===== src/rtl/byte_pair_packer_if.sv =====
// Handshake bundle between the byte-stream source, the packer and the 16-bit consumer.
// The slave modport is the packer's view; the master modport is the environment's view.
interface byte_pair_packer_if;
  logic [7:0]  in_data;
  logic        in_valid;
  logic        in_ready;
  logic        flush;
  logic [15:0] out_data;
  logic        out_valid;
  logic        out_ready;
  logic        out_partial;
  logic [15:0] word_count;

  modport slave (
    input  in_data, in_valid, flush, out_ready,
    output in_ready, out_data, out_valid, out_partial, word_count
  );

  modport master (
    output in_data, in_valid, flush, out_ready,
    input  in_ready, out_data, out_valid, out_partial, word_count
  );
endinterface


===== src/rtl/byte_pair_packer.sv =====
// Packs an 8-bit byte stream into 16-bit words (first byte high), with flush padding
// of an odd trailing byte and a wrapping count of completed output handshakes.
module byte_pair_packer #(
  parameter logic [7:0] PAD_BYTE = 8'h00
) (
  input logic              clk,
  input logic              rst_n,
  byte_pair_packer_if.slave bus
);

  typedef enum logic [1:0] {
    IDLE = 2'd0,
    HALF = 2'd1,
    FULL = 2'd2
  } state_t;

  state_t      r_state;
  logic [7:0]  r_hi;
  logic [15:0] r_out_data;
  logic        r_out_valid;
  logic        r_out_partial;
  logic [15:0] r_word_count;

  state_t      w_state_nxt;
  logic [7:0]  w_hi_nxt;
  logic [15:0] w_out_data_nxt;
  logic        w_out_valid_nxt;
  logic        w_out_partial_nxt;
  logic [15:0] w_word_count_nxt;
  logic        w_in_ready;
  logic        w_in_fire;
  logic        w_out_fire;

  // Only combinational path: a word leaving this cycle frees room for a byte.
  assign w_in_ready = (r_state != FULL) || bus.out_ready;
  assign w_in_fire  = bus.in_valid && w_in_ready;
  assign w_out_fire = r_out_valid && bus.out_ready;

  // Next-state and datapath decode.
  always_comb begin
    w_state_nxt       = r_state;
    w_hi_nxt          = r_hi;
    w_out_data_nxt    = r_out_data;
    w_out_valid_nxt   = r_out_valid;
    w_out_partial_nxt = r_out_partial;
    w_word_count_nxt  = r_word_count + {15'd0, w_out_fire};
    case (r_state)
      IDLE: begin
        if (w_in_fire) begin
          w_hi_nxt    = bus.in_data;
          w_state_nxt = HALF;
        end else begin
          w_state_nxt = IDLE;
        end
      end
      HALF: begin
        // A real byte wins over a simultaneous flush.
        if (w_in_fire) begin
          w_out_data_nxt    = {r_hi, bus.in_data};
          w_out_partial_nxt = 1'b0;
          w_out_valid_nxt   = 1'b1;
          w_state_nxt       = FULL;
        end else if (bus.flush) begin
          w_out_data_nxt    = {r_hi, PAD_BYTE};
          w_out_partial_nxt = 1'b1;
          w_out_valid_nxt   = 1'b1;
          w_state_nxt       = FULL;
        end else begin
          w_state_nxt = HALF;
        end
      end
      FULL: begin
        if (w_out_fire) begin
          w_out_valid_nxt = 1'b0;
          if (w_in_fire) begin
            w_hi_nxt    = bus.in_data;
            w_state_nxt = HALF;
          end else begin
            w_state_nxt = IDLE;
          end
        end else begin
          w_state_nxt = FULL;
        end
      end
      default: begin
        w_state_nxt     = IDLE;
        w_out_valid_nxt = 1'b0;
      end
    endcase
  end

  // State and output registers.
  always_ff @(posedge clk or negedge rst_n) begin
    if (!rst_n) begin
      r_state       <= IDLE;
      r_hi          <= 8'h00;
      r_out_data    <= 16'h0000;
      r_out_valid   <= 1'b0;
      r_out_partial <= 1'b0;
      r_word_count  <= 16'h0000;
    end else begin
      r_state       <= w_state_nxt;
      r_hi          <= w_hi_nxt;
      r_out_data    <= w_out_data_nxt;
      r_out_valid   <= w_out_valid_nxt;
      r_out_partial <= w_out_partial_nxt;
      r_word_count  <= w_word_count_nxt;
    end
  end

  assign bus.in_ready    = w_in_ready;
  assign bus.out_data    = r_out_data;
  assign bus.out_valid   = r_out_valid;
  assign bus.out_partial = r_out_partial;
  assign bus.word_count  = r_word_count;

endmodule


===== src/flat_wrapper.sv =====
// flat-port wrapper written by rule: the top's interface ports become plain ports
module byte_pair_packer_flat 
#(
  parameter logic [7:0] PAD_BYTE = 8'h00
)
  (clk, rst_n, bus_in_data, bus_in_valid, bus_flush, bus_out_ready, bus_in_ready, bus_out_data, bus_out_valid, bus_out_partial, bus_word_count);
  byte_pair_packer_if bus_i ();
  input logic clk;
  input logic rst_n;
  input wire logic [$bits(bus_i.in_data)-1:0] bus_in_data;
  input wire logic [$bits(bus_i.in_valid)-1:0] bus_in_valid;
  input wire logic [$bits(bus_i.flush)-1:0] bus_flush;
  input wire logic [$bits(bus_i.out_ready)-1:0] bus_out_ready;
  output wire logic [$bits(bus_i.in_ready)-1:0] bus_in_ready;
  output wire logic [$bits(bus_i.out_data)-1:0] bus_out_data;
  output wire logic [$bits(bus_i.out_valid)-1:0] bus_out_valid;
  output wire logic [$bits(bus_i.out_partial)-1:0] bus_out_partial;
  output wire logic [$bits(bus_i.word_count)-1:0] bus_word_count;
  assign bus_i.in_data = bus_in_data;
  assign bus_i.in_valid = bus_in_valid;
  assign bus_i.flush = bus_flush;
  assign bus_i.out_ready = bus_out_ready;
  assign bus_in_ready = bus_i.in_ready;
  assign bus_out_data = bus_i.out_data;
  assign bus_out_valid = bus_i.out_valid;
  assign bus_out_partial = bus_i.out_partial;
  assign bus_word_count = bus_i.word_count;
  byte_pair_packer #(.PAD_BYTE(PAD_BYTE)) u_core (.clk(clk), .rst_n(rst_n), .bus(bus_i));
endmodule

===== config.mk =====
export PLATFORM = asap7
export DESIGN_NAME = byte_pair_packer_flat
export DESIGN_NICKNAME = d
export VERILOG_FILES = /design/src/rtl/byte_pair_packer_if.sv /design/src/rtl/byte_pair_packer.sv /design/src/flat_wrapper.sv
export SDC_FILE = /design/constraint.sdc
export NUM_CORES = 1
export LEC_CHECK = 0
export BUFFER_PORTS_ARGS = -buffer_cell BUFx2_ASAP7_75t_R
export CORE_MARGIN = 1
export CORE_UTILIZATION = 50
export CORNER = WC
export DETAILED_ROUTE_END_ITERATION = 6
export GPL_ROUTABILITY_DRIVEN = 0
export GPL_TIMING_DRIVEN = 1
export MAX_ROUTING_LAYER = M5
export PLACE_DENSITY = 0.83
export SYNTH_ARGS = -nofsm -noshare
export SYNTH_HDL_FRONTEND = slang
export SYNTH_SLANG_ARGS = --single-unit
export TNS_END_PERCENT = 20

===== constraint.sdc =====
# times in ps, capacitances in fF
create_clock -name clk -period 460 [get_ports clk]
set_input_delay 69 -clock clk [delete_from_list [all_inputs] [get_ports clk]]
set_output_delay 69 -clock clk [all_outputs]
set_load 5 [all_outputs]

After elaboration in Yosys (flattened, before gate mapping)
Cells that the tools add are included.
Widths: inputs -> output; s select.
- add/subtract/negate cells: 1
- multipliers: 0
- div/mod/pow operators: 0
- order comparisons: 0
- equality and inequality tests: 5
- shift-type cells: 0
- muxes and demuxes: 15
- bitwise logic cells: 1
- reduce and logical (&&, ||, !) cells: 9
- operators with widths (operator ; number):
    $mux 16 ; 2
    $add 16x1->16 ; 1
    $mux 8 ; 2
    $pmux 8 s2 ; 1
    $mux 2 ; 3
    $pmux 2 s3 ; 1
    $mux 1 ; 5
    $reduce_and 2->1 ; 2
    $reduce_bool 2->1 ; 2
    $ne 3x2->1 const B ; 1
    $pmux 1 s3 ; 1
    $reduce_and 3->1 ; 1
    $eq 2x1->1 const B ; 1
    $eq 2x2->1 const B ; 1
    $logic_and 1x1->1 ; 2
    $logic_not 2->1 ; 1
    $ne 2x1->1 const B ; 1
    $ne 2x2->1 const B ; 1
    $logic_or 1x1->1 ; 1
    $not 1->1 ; 1
- register bits: 44
- bits in latches: 0
- bits in writable memories: 0
- memory bits (read-only): 0
- input bits: 13
- output and inout bits: 35
- word-level logic and storage cells: 37
- memories kept: 0

Logic depth before layout (Yosys ltp)
Gate-level depths: netlist of the first run.
- word-level depth: 6
- gate-level depth with buffers: 5
- depth with buffers taken out: 4

Least setup slack after synthesis of the first run
No wires, ideal clock.
- path type: register -> register
- start point: register u_core.r_out_valid (netlist: u_core.bus.out_valid)
- end point: register u_core.r_hi[1]
- library setup time: 34.7 ps
- arrival: 348.9 ps
- data required time: 425.3 ps
- setup slack: 76.4 ps
- cell stages (with the launch flop): 6
- period minus slack after synthesis: 383.6 ps
- cell sequence: DFFASRHQNx1 > INVx1 > AO21x1 > BUFx2 > AND2x2 > AO21x1
- word-level cells in the longest chain between the ends: 3
- ends and longest elaborated chain (element ; RTL line ; RTL):
    start, declared ; byte_pair_packer.sv:20 ; logic r_out_valid;
    start signal, assigned ; byte_pair_packer.sv:105 ; r_out_valid <= w_out_valid_nxt;
    $logic_and 1x1->1 ; byte_pair_packer.sv:37 ; assign w_out_fire = r_out_valid && bus.out_ready;
    $ne 2x1->1 (no source line) ; n/a ;
    $reduce_and 2->1 (no source line) ; n/a ;
    end signal, assigned ; byte_pair_packer.sv:103 ; r_hi <= w_hi_nxt;
    end, declared ; byte_pair_packer.sv:18 ; logic [7:0] r_hi;
Every way passes these cells.
A chain may end at the register's enable or synchronous reset.

Worst setup path after layout of the first run
- start point: register u_core.r_word_count[5] (netlist: u_core.bus.word_count[5])
- end point: register u_core.r_word_count[12] (netlist: u_core.bus.word_count[12])
- word-level cells in the longest chain between the ends: 1
- ends and longest elaborated chain (element ; RTL line ; RTL):
    start, declared ; byte_pair_packer.sv:22 ; logic [15:0] r_word_count;
    start signal, assigned ; byte_pair_packer.sv:107 ; r_word_count <= w_word_count_nxt;
    $add 16x1->16 ; byte_pair_packer.sv:46 ; w_word_count_nxt = r_word_count + {15'd0, w_out_fire};
    net u_core.w_word_count_nxt[12] ; byte_pair_packer.sv:29 ; logic [15:0] w_word_count_nxt;
The timed path passes the listed nets, and every way through them passes these cells.

==> key figures, run 1 <==
Synth
  • Gate Count Post-Synth: 196
  • Average footprint of a synthesized cell: 0.154 um2
  • Sequential-to-total area share from yosys stat: 0.552
  • Number of distinct library cell variants in the gate-level netlist after synthesis: 24
  • Flip-flop and latch count after synthesis: 44
  • Cell Area, Synth: 30.2 um2
  • Yosys warning count: 1

Detailed routing
  • M2 wire length: 192 um
  • Highest metal layer with signal wires: M5
  • M4 layer wire length in the routed design: 33 um
  • Routed WL: 493 um
  • DR WL M3: 238 um
  • WL/cell: 1.47 um
  • DRT iter0 DRCs: 47
  • DRC: 0
  • Per-cell via count in the routed design: 5.77
  • Count of nets left with antenna violations after detail routing: 0
  • Number of vias after detailed routing: 1938
  • First-pass iteration count of the detailed router: 3

Global route
  • Maximum number of pins on one net before global-route repair: 28
  • Vias in the first global route: 1802
  • GRT Overall Usage: 0.0854
  • Global-route wire length before repair: 823 um
  • Total congestion overflow after global routing: 0

CTS
  • Quantity of gates resized following cts: 0
  • Clk Latency, worst-skew pair: 79 ps
  • CTS max path bufs: 2
  • Number of sinks on the clock net: 44
  • Clock tree root driver cell: BUFx2
  • Maximum level of the CTS H-tree: 2
  • Clock tree from TritonCTS: done
  • Hold buffer count at CTS: 0
  • Post-CTS setup repair buffer count: 0
  • Number of buffers created by CTS: 5
  • Clock transition at the registers of the reported paths: 56 ps

Hold path
  • Type of the most critical hold path: input port to async pin

STA
  • Final worst path period need: 400 ps
  • FMAX: 2.50 GHz
  • Period utilisation layout: 0.870
  • Final setup skew: 8.68 ps
  • Final Hold Vio Count: 0
  • Sum Neg Setup Slack: 0 ps
  • Final number of max-transition violations: 0
  • RSZ-0062 raised after global routing: false
  • Worst hold margin: 10.4 ps
  • Rel. slew slack: 0.429
  • Total of endpoints with negative setup slack in the final report: 0
  • Measured slew at the worst slew-check pin: 183 ps

Placed design
  • Placed standard-cell area: 36.1 um2
  • # port buffers: 47
  • Post-placement cell count: 328
  • HPWL Detailed: 391 um

Final layout
  • Most frequent cells in the layout: BUFx2 (55), DFFASRHQNx1 (44), TIEHIx1 (44)
  • Number of antenna diodes: 0
  • Area growth from synthesis to layout: 21.9%
  • Layout cell share with drive strength beyond 1: 0.304
  • Final Cell Area: 36.8 um2
  • Post-Layout Cell Count: 336
  • Final-stage net count: 292
  • Most frequent standard cell in the layout excluding fill and tap cells: BUFx2

Floorplan
  • Number of ports placed on the die boundary: 48
  • Die X-Extent: 9.77 um
  • Area of the core: 58.4 um2
  • Placement Rows: 28
  • Die area: 95.5 um2
  • Overall die height: 9.77 um
  • Effective utilization at floorplan: 0.517

Setup path
  • Worst reg-to-reg path cell count: 4
  • Worst-path fanout max: 6
  • Sort of element at the end of the critical path: register
  • Source of the critical timing path: u_core.bus.word_count[5]$_DFF_PN0_
  • Critical path type: register to register
  • Worst EP arrival: 452 ps
  • Kind of start point of the critical path: register
  • Worst reg2reg path startpoint: u_core.bus.word_count[5]$_DFF_PN0_
  • Required time of the critical path: 512 ps

Run status
  • Outcome: complete, no violations

Pwr
  • Tot Pwr: 415 uW
  • Maximum vdd drop: 0.00216 V
  • Pwr Density: 11300 nW/um2
  • Static Leakage: 287 nW

Job
  • Maxcap violations: 0
[state kept, by name (all words and copies together), names as in the netlist]
register / count
u_core.bus.out_data: 16
u_core.bus.out_partial: 1
u_core.bus.out_valid: 1
u_core.bus.word_count: 16
u_core.r_hi: 8
u_core.r_state: 2
[metal layers]
metal / GRT usage / vias up
M1: - / 742
M2: 0.157 / 1055
M3: 0.121 / 108
M4: 0.0168 / 33
M5: 0.0297 / 0
M6: - / 0
M7: - / -
[area by class of cell]
class	count	area, um2
tie cells	44	1.92
flip-flops and latches	44	16.7
fillers	347	21.6
multi-input cells	98	10.7
clock buffers	8	0.685
repair buffers	49	3.59
inverters	37	1.62
well taps	56	1.63
[cells in the mapped netlist]
master | n | area [um2]
DFFASRHQNx1 | 44 | 16.7
INVx1 | 37 | 1.62
BUFx2 | 15 | 1.09
AO21x1 | 13 | 1.14
OR3x1 | 11 | 0.962
AOI21x1 | 10 | 1.17
NAND2x1 | 10 | 0.875
AO32x1 | 9 | 1.05
OA21x2 | 9 | 0.919
AND2x2 | 6 | 0.525
XNOR2x1 | 6 | 1.05
XNOR2x2 | 6 | 0.962
OAI21x1 | 4 | 0.467
OR5x1 | 3 | 0.350
NOR2x1 | 2 | 0.175
OR2x2 | 2 | 0.175
OR5x2 | 2 | 0.262
BUFx3 | 1 | 0.0875
NOR3x1 | 1 | 0.160
OA211x2 | 1 | 0.117
OR2x4 | 1 | 0.117
OR4x1 | 1 | 0.102
OR4x2 | 1 | 0.117
TIEHIx1 | 1 | 0.0437
[worst max-delay path: stages, from the launching register on]
cell,delay [ps]
DFFASRHQNx1,121
OR3x1,74
OR5x2,101
OR3x1,55
XNOR2x1,20
[cells by family (layout without fill, tap and decap cells)]
kind of cell | after synthesis | count (layout) | share of synthesized area
xor gates and xnor gates | 12 | 12 | 0.0666
and+or+nand+nor | 40 | 40 | 0.126
DFF | 44 | 44 | 0.552
buffers and inverters | 53 | 94 | 0.0927
AOI/OAI and AO/OA | 46 | 46 | 0.161
other | 1 | 44 | 0.00145
[metrics by stage]
step                       util  worst slack (ps)
final                     0.631              59.6
after global routing      0.631              48.2
after global placement    0.619              71.8
after detailed placement  0.619              66.1
after floorplan               -              76.4
after CTS                 0.631              55.7
[final timing paths]
check	end	slack, ps
max	u_core.bus.word_count[12]$_DFF_PN0_	60
max in group asynchronous	u_core.r_hi[4]$_DFFE_PN0P_	307
min reg2reg	u_core.bus.out_data[12]$_DFFE_PN0P_	96
min in group clk	u_core.r_hi[2]$_DFFE_PN0P_	11
min	u_core.bus.word_count[4]$_DFF_PN0_	10
max reg2reg	u_core.bus.word_count[12]$_DFF_PN0_	60
[power by group]
| group | switching (mW) | internal (mW) |
|---|---|---|
| logic | 0.121 | 0.0823 |
| clock network | 0.0257 | 0.0177 |
| registers | 0.0265 | 0.141 |
Power figures use the tool's default switching activity.
==> run 2: changes to the inputs <==
--- a/config.mk
+++ b/config.mk
@@ -7,5 +7,5 @@
 export LEC_CHECK = 0
 export BUFFER_PORTS_ARGS = -buffer_cell BUFx2_ASAP7_75t_R
-export CORE_MARGIN = 1
+export CORE_MARGIN = 3
 export CORE_UTILIZATION = 50
 export CORNER = WC
==> constraint.sdc (replaced) <==
# times in ps, capacitances in fF
create_clock -name clk -period 460 [get_ports clk]
set_input_delay 92 -clock clk [delete_from_list [all_inputs] [get_ports clk]]
set_output_delay 92 -clock clk [all_outputs]
set_load 5 [all_outputs]
==> key figures, run 2 (synthesis results as in run 1) <==
CTS
  • Clock tree root driver cell: BUFx2 (unchanged)
  • CTS max path bufs: 2 (unchanged)
  • Quantity of gates resized following cts: 0 (unchanged)
  • Clk Latency, worst-skew pair: 82 ps (was 79 ps)
  • Post-CTS setup repair buffer count: 0 (unchanged)
  • Maximum level of the CTS H-tree: 2 (unchanged)
  • Number of sinks on the clock net: 44 (unchanged)
  • Hold buffer count at CTS: 0 (unchanged)
  • Number of buffers created by CTS: 5 (unchanged)
  • Clock transition at the registers of the reported paths: 61 ps (was 56 ps)
  • Clock tree from TritonCTS: done (unchanged)

Detailed routing
  • Routed WL: 590 um (was 493 um)
  • DRT iter0 DRCs: 77 (was 47)
  • WL/cell: 1.77 um (was 1.47 um)
  • DR WL M3: 285 um (was 238 um)
  • DRC: 0 (unchanged)
  • First-pass iteration count of the detailed router: 3 (unchanged)
  • Count of nets left with antenna violations after detail routing: 0 (unchanged)
  • Per-cell via count in the routed design: 5.78 (was 5.77)
  • Number of vias after detailed routing: 1931 (was 1938)
  • M4 layer wire length in the routed design: 65 um (was 33 um)
  • M2 wire length: 186 um (was 192 um)
  • Highest metal layer with signal wires: M5 (unchanged)

Final layout
  • Final-stage net count: 292 (unchanged)
  • Number of antenna diodes: 0 (unchanged)
  • Number of filler instances in the final layout: 328 (was 347)
  • Most frequent cells in the layout: BUFx2 (53), DFFASRHQNx1 (44), TIEHIx1 (44) (was BUFx2 (55), DFFASRHQNx1 (44), TIEHIx1 (44))
  • Area growth from synthesis to layout: 21.9% (about the same)
  • Most frequent standard cell in the layout excluding fill and tap cells: BUFx2 (unchanged)
  • Final Cell Area: 36.8 um2 (about the same)
  • Layout cell share with drive strength beyond 1: 0.304 (unchanged)

Job
  • Maxcap violations: 0 (unchanged)

Setup path
  • Worst reg-to-reg path cell count: 4 (unchanged)
  • Critical path type: register to output pin (was register to register)
  • Worst-path fanout max: 5 (was 6)
  • Worst EP arrival: 315 ps (was 452 ps)
  • Sort of element at the end of the critical path: output pin (was register)
  • Kind of start point of the critical path: register (unchanged)
  • Terminus of the critical flop-to-flop path: u_core.bus.word_count[12]$_DFF_PN0_ (unchanged)
  • Required time of the critical path: 368 ps (was 512 ps)
  • R2R Setup Slk: 54 ps (was 60 ps)
  • Worst reg2reg path startpoint: u_core.bus.word_count[5]$_DFF_PN0_ (unchanged)

STA
  • Final Hold Vio Count: 0 (unchanged)
  • Total of endpoints with negative setup slack in the final report: 0 (unchanged)
  • Final worst path period need: 407 ps (was 400 ps)
  • Final setup skew: 8.66 ps (was 8.68 ps)
  • Period utilisation layout: 0.885 (was 0.870)
  • Rel. slew slack: 0.394 (was 0.429)
  • Final number of max-transition violations: 0 (unchanged)
  • Measured slew at the worst slew-check pin: 194 ps (was 183 ps)
  • Sum Neg Setup Slack: 0 ps (unchanged)
  • RSZ-0062 raised after global routing: false (unchanged)
  • FMAX: 2.46 GHz (was 2.50 GHz)

Placed design
  • Placed standard-cell area: 36.1 um2 (about the same)
  • # port buffers: 47 (unchanged)
  • HPWL Detailed: 497 um (was 391 um)

Pwr
  • Pwr Density: 11400 nW/um2 (was 11300 nW/um2)
  • Static Leakage: 289 nW (was 287 nW)
  • Tot Pwr: 419 uW (was 415 uW)
  • Maximum vdd drop: 0.00246 V (was 0.00216 V)

Global route
  • Total congestion overflow after global routing: 0 (unchanged)
  • GRT Overall Usage: 0.0505 (was 0.0854)
  • Maximum number of pins on one net before global-route repair: 29 (was 28)
  • Global-route wire length before repair: 963 um (was 823 um)
  • Vias in the first global route: 1860 (was 1802)

Floorplan
  • Area of the core: 56.3 um2 (was 58.4 um2)
  • Effective utilization at floorplan: 0.537 (was 0.517)
  • Die area: 190 um2 (was 95.5 um2)
  • Placement Rows: 27 (was 28)
  • Number of ports placed on the die boundary: 48 (unchanged)
  • Die X-Extent: 13.8 um (was 9.77 um)
  • Overall die height: 13.8 um (was 9.77 um)

Run status
  • Outcome: complete, no violations (unchanged)

Hold path
  • Type of the most critical hold path: input port to async pin (unchanged)
run 2: cell count changes in the layout (fill, tap and decap cells not counted), sizes merged:
| cell | change |
|---|---|
| INV | +2 |
| BUF | -2 |
run 2: critical path, cell delays in order (launching register included):
cell         delay (ps)
DFFASRHQNx1         105
INVx1                36
OR3x1                49
BUFx2                44
run 2: where the power goes:
group	internal (mW)	leakage (nW)	switching, mW
clock	0.0176	11.4	0.0283
combinational	0.0824	171	0.123
sequential	0.141	107	0.0262
total	0.241	289	0.178
run 2: worst max path at each step:
stage	startpoint	to	slack, ps	depth (start not counted)
floorplan	u_core.bus.out_valid$_DFFE_PN0P_	u_core.r_hi[1]$_DFFE_PN0P_	76	5
global placement	u_core.bus.word_count[5]$_DFF_PN0_	u_core.bus.word_count[12]$_DFF_PN0_	72	4
detailed placement	u_core.bus.word_count[5]$_DFF_PN0_	u_core.bus.word_count[12]$_DFF_PN0_	66	4
CTS	u_core.r_state[0]$_DFF_PN0_	bus_in_ready	47	3
global route	u_core.r_state[0]$_DFF_PN0_	bus_in_ready	36	3
finish	u_core.r_state[0]$_DFF_PN0_	bus_in_ready	53	3
run 2: final cells by class:
type | count | area, um2 | area share
inverter | 37 | 1.62 | 0.0439
clock inverter | 2 | 0.160 | 0.00435
timing repair buffer | 49 | 3.62 | 0.0982
sequential | 44 | 16.7 | 0.453
tie | 44 | 1.92 | 0.0523
clock buffer | 6 | 0.569 | 0.0154
tap | 54 | 1.57 | 0.0428
multi-input combinational | 98 | 10.7 | 0.290
run 2: per-stage QoR:
step           cells  hold slack (ps)  setup slack, ps   util
6_report         334             28.9             52.9  0.654
5_1_grt          334             21.7             36.5  0.654
4_1_cts          334             26.2             47.0  0.654
3_5_place_dp     326             99.1             65.5  0.641
3_3_place_gp     326             96.4             71.9  0.641
2_1_floorplan    239             63.8             76.4      -
run 2: metal layers:
metal / GRT usage / vias to the layer above
M4: 0.0207 / 47
M1: - / 742
M6: - / 0
M7: - / -
M3: 0.0776 / 114
M5: 0.0225 / 0
M2: 0.0697 / 1028
==> run 3: changes to the inputs <==
Settings changed: PLACE_DENSITY 0.83 to 0.75.
==> key figures, run 3 (synthesis results as in run 1) <==
Run status
  • Outcome: complete, no violations (unchanged)

Final layout
  • Area growth from synthesis to layout: 21.8% (was 21.9%)
  • Final-stage net count: 292 (unchanged)
  • Layout cell share with drive strength beyond 1: 0.304 (unchanged)
  • Number of filler instances in the final layout: 311 (was 328)
  • Most frequent cells in the layout: BUFx2 (54), DFFASRHQNx1 (44), TIEHIx1 (44) (was BUFx2 (53), DFFASRHQNx1 (44), TIEHIx1 (44))
  • Number of antenna diodes: 0 (unchanged)
  • Area used by sequential logic in the layout: 16.7 um2 (unchanged)
  • Most frequent standard cell in the layout excluding fill and tap cells: BUFx2 (unchanged)
  • Total area of multi-input combinational cells: 10.7 um2 (unchanged)

Global route
  • Grt M2 use: 0.0780 (was 0.0697)
  • GRT Overall Usage: 0.0498 (was 0.0505)
  • Total congestion overflow after global routing: 0 (unchanged)
  • GR M3 Demand/Resource: 0.0658 (was 0.0776)
  • Global-route wire length before repair: 935 um (was 963 um)
  • Global Route M4 Usage: 0.0223 (was 0.0207)
  • Maximum number of pins on one net before global-route repair: 30 (was 29)
  • Busiest grt layer: M2 (was M3)
  • Vias in the first global route: 1732 (was 1860)

CTS
  • Clock transition at the registers of the reported paths: 61 ps (about the same)
  • Clock tree root driver cell: BUFx2 (unchanged)
  • CTS max path bufs: 2 (unchanged)
  • Number of buffers created by CTS: 5 (unchanged)
  • Maximum level of the CTS H-tree: 2 (unchanged)
  • Clk Latency, worst-skew pair: 82 ps (about the same)
  • Number of sinks on the clock net: 44 (unchanged)
  • Hold buffer count at CTS: 0 (unchanged)
  • Clock tree from TritonCTS: done (unchanged)
  • Post-CTS setup repair buffer count: 0 (unchanged)
  • Quantity of gates resized following cts: 0 (unchanged)

STA
  • Final worst path period need: 413 ps (was 407 ps)
  • Final setup skew: 8.07 ps (was 8.66 ps)
  • Measured slew at the worst slew-check pin: 186 ps (was 194 ps)
  • Rel. slew slack: 0.417 (was 0.394)
  • Final number of max-transition violations: 0 (unchanged)
  • Total of endpoints with negative setup slack in the final report: 0 (unchanged)
  • Period utilisation layout: 0.897 (was 0.885)
  • FMAX: 2.42 GHz (was 2.46 GHz)
  • Sum Neg Setup Slack: 0 ps (unchanged)
  • Final Hold Vio Count: 0 (unchanged)
  • RSZ-0062 raised after global routing: false (unchanged)

Detailed routing
  • M2 wire length: 200 um (was 186 um)
  • Count of nets left with antenna violations after detail routing: 0 (unchanged)
  • Routed WL: 580 um (was 590 um)
  • DR WL M3: 254 um (was 285 um)
  • WL/cell: 1.74 um (was 1.77 um)
  • M4 layer wire length in the routed design: 74 um (was 65 um)
  • Number of vias after detailed routing: 1924 (was 1931)
  • DRT iter0 DRCs: 49 (was 77)
  • DRC: 0 (unchanged)
  • Per-cell via count in the routed design: 5.76 (was 5.78)
  • First-pass iteration count of the detailed router: 4 (was 3)

Setup path
  • Worst-path fanout max: 5 (unchanged)
  • CP peak stage delay: 107 ps (was 105 ps)
  • Slowest stage cell, crit path: DFFASRHQNx1 (unchanged)
  • Sort of element at the end of the critical path: output pin (unchanged)
  • Kind of start point of the critical path: register (unchanged)
  • Critical path type: register to output pin (unchanged)
  • Required time of the critical path: 368 ps (about the same)
  • Worst EP arrival: 321 ps (was 315 ps)
  • Series of cell instances along the critical path: INVx1, OR3x1, BUFx2 (unchanged)

Placed design
  • # port buffers: 47 (unchanged)
  • HPWL Detailed: 477 um (was 497 um)

Floorplan
  • Placement Rows: 27 (unchanged)
  • Area of the core: 56.3 um2 (unchanged)
  • Effective utilization at floorplan: 0.537 (unchanged)
  • Die X-Extent: 13.8 um (unchanged)
  • Overall die height: 13.8 um (unchanged)
  • Number of ports placed on the die boundary: 48 (unchanged)
  • Die area: 190 um2 (unchanged)

Job
  • Maxcap violations: 0 (unchanged)

Hold path
  • Type of the most critical hold path: input port to register (was input port to async pin)

Pwr
  • Pwr Density: 11300 nW/um2 (was 11400 nW/um2)
  • Tot Pwr: 417 uW (was 419 uW)
  • Maximum vdd drop: 0.00251 V (was 0.00246 V)
  • Static Leakage: 288 nW (was 289 nW)
## run 3: changes by cell type in the layout (fill, tap and decap cells not counted), sizes merged
| cell | change |
|---|---|
| BUF | +1 |
| INV | -1 |
## run 3: area by class of cell
cell class	count	share of cell area
sequential	44	0.453
multi-input combinational	98	0.290
timing repair buffer	49	0.0983
tie	44	0.0523
inverter	37	0.0440
tap	54	0.0428
clock buffer	7	0.0166
clock inverter	1	0.00238
## run 3: worst paths after layout
check	cells after the start	from	end	slack, ps
max	3	u_core.r_state[0]$_DFF_PN0_	bus_in_ready	47
min	2	bus_in_data[4]	u_core.r_hi[4]$_DFFE_PN0P_	31
max reg2reg	4	u_core.bus.word_count[5]$_DFF_PN0_	u_core.bus.word_count[15]$_DFF_PN0_	60
min reg2reg	1	u_core.bus.word_count[13]$_DFF_PN0_	u_core.bus.word_count[13]$_DFF_PN0_	97
max in group asynchronous	2	rst_n	u_core.bus.word_count[2]$_DFF_PN0_	287
min in group asynchronous	1	rst_n	u_core.bus.out_data[15]$_DFFE_PN0P_	32
## run 3: worst max-delay path: cells and delay by family (launching register included)
family	cells	cell delay, ps
buffers and inverters	2	81
and+or+nand+nor	1	50
DFF	1	107
## run 3: metal layers
layer | share of wire | vias up
M3 | 0.44 | 123
M2 | 0.34 | 1019
M4 | 0.13 | 41
M1 | - | 741
M5 | 0.088 | 0
M6 | 0 | 0
M7 | 0 | -
## run 3: through the flow
step                hold WS, ps  worst slack (ps)  instance area (um2)   util  std cells
finish                     31.2              47.5                 36.8  0.654        334
global route               24.0              28.8                 36.8  0.654        334
CTS                        27.6              42.4                 36.8  0.654        334
detailed placement         99.4              68.3                 36.1  0.641        326
global placement           97.5              71.4                 36.1  0.641        326
floorplan                  63.8              76.4                 32.1      -        239
## run 3: power breakdown
part	switching (mW)	internal, mW
Clock	0.0277	0.0170
Combinational	0.122	0.0824
Sequential	0.0264	0.141
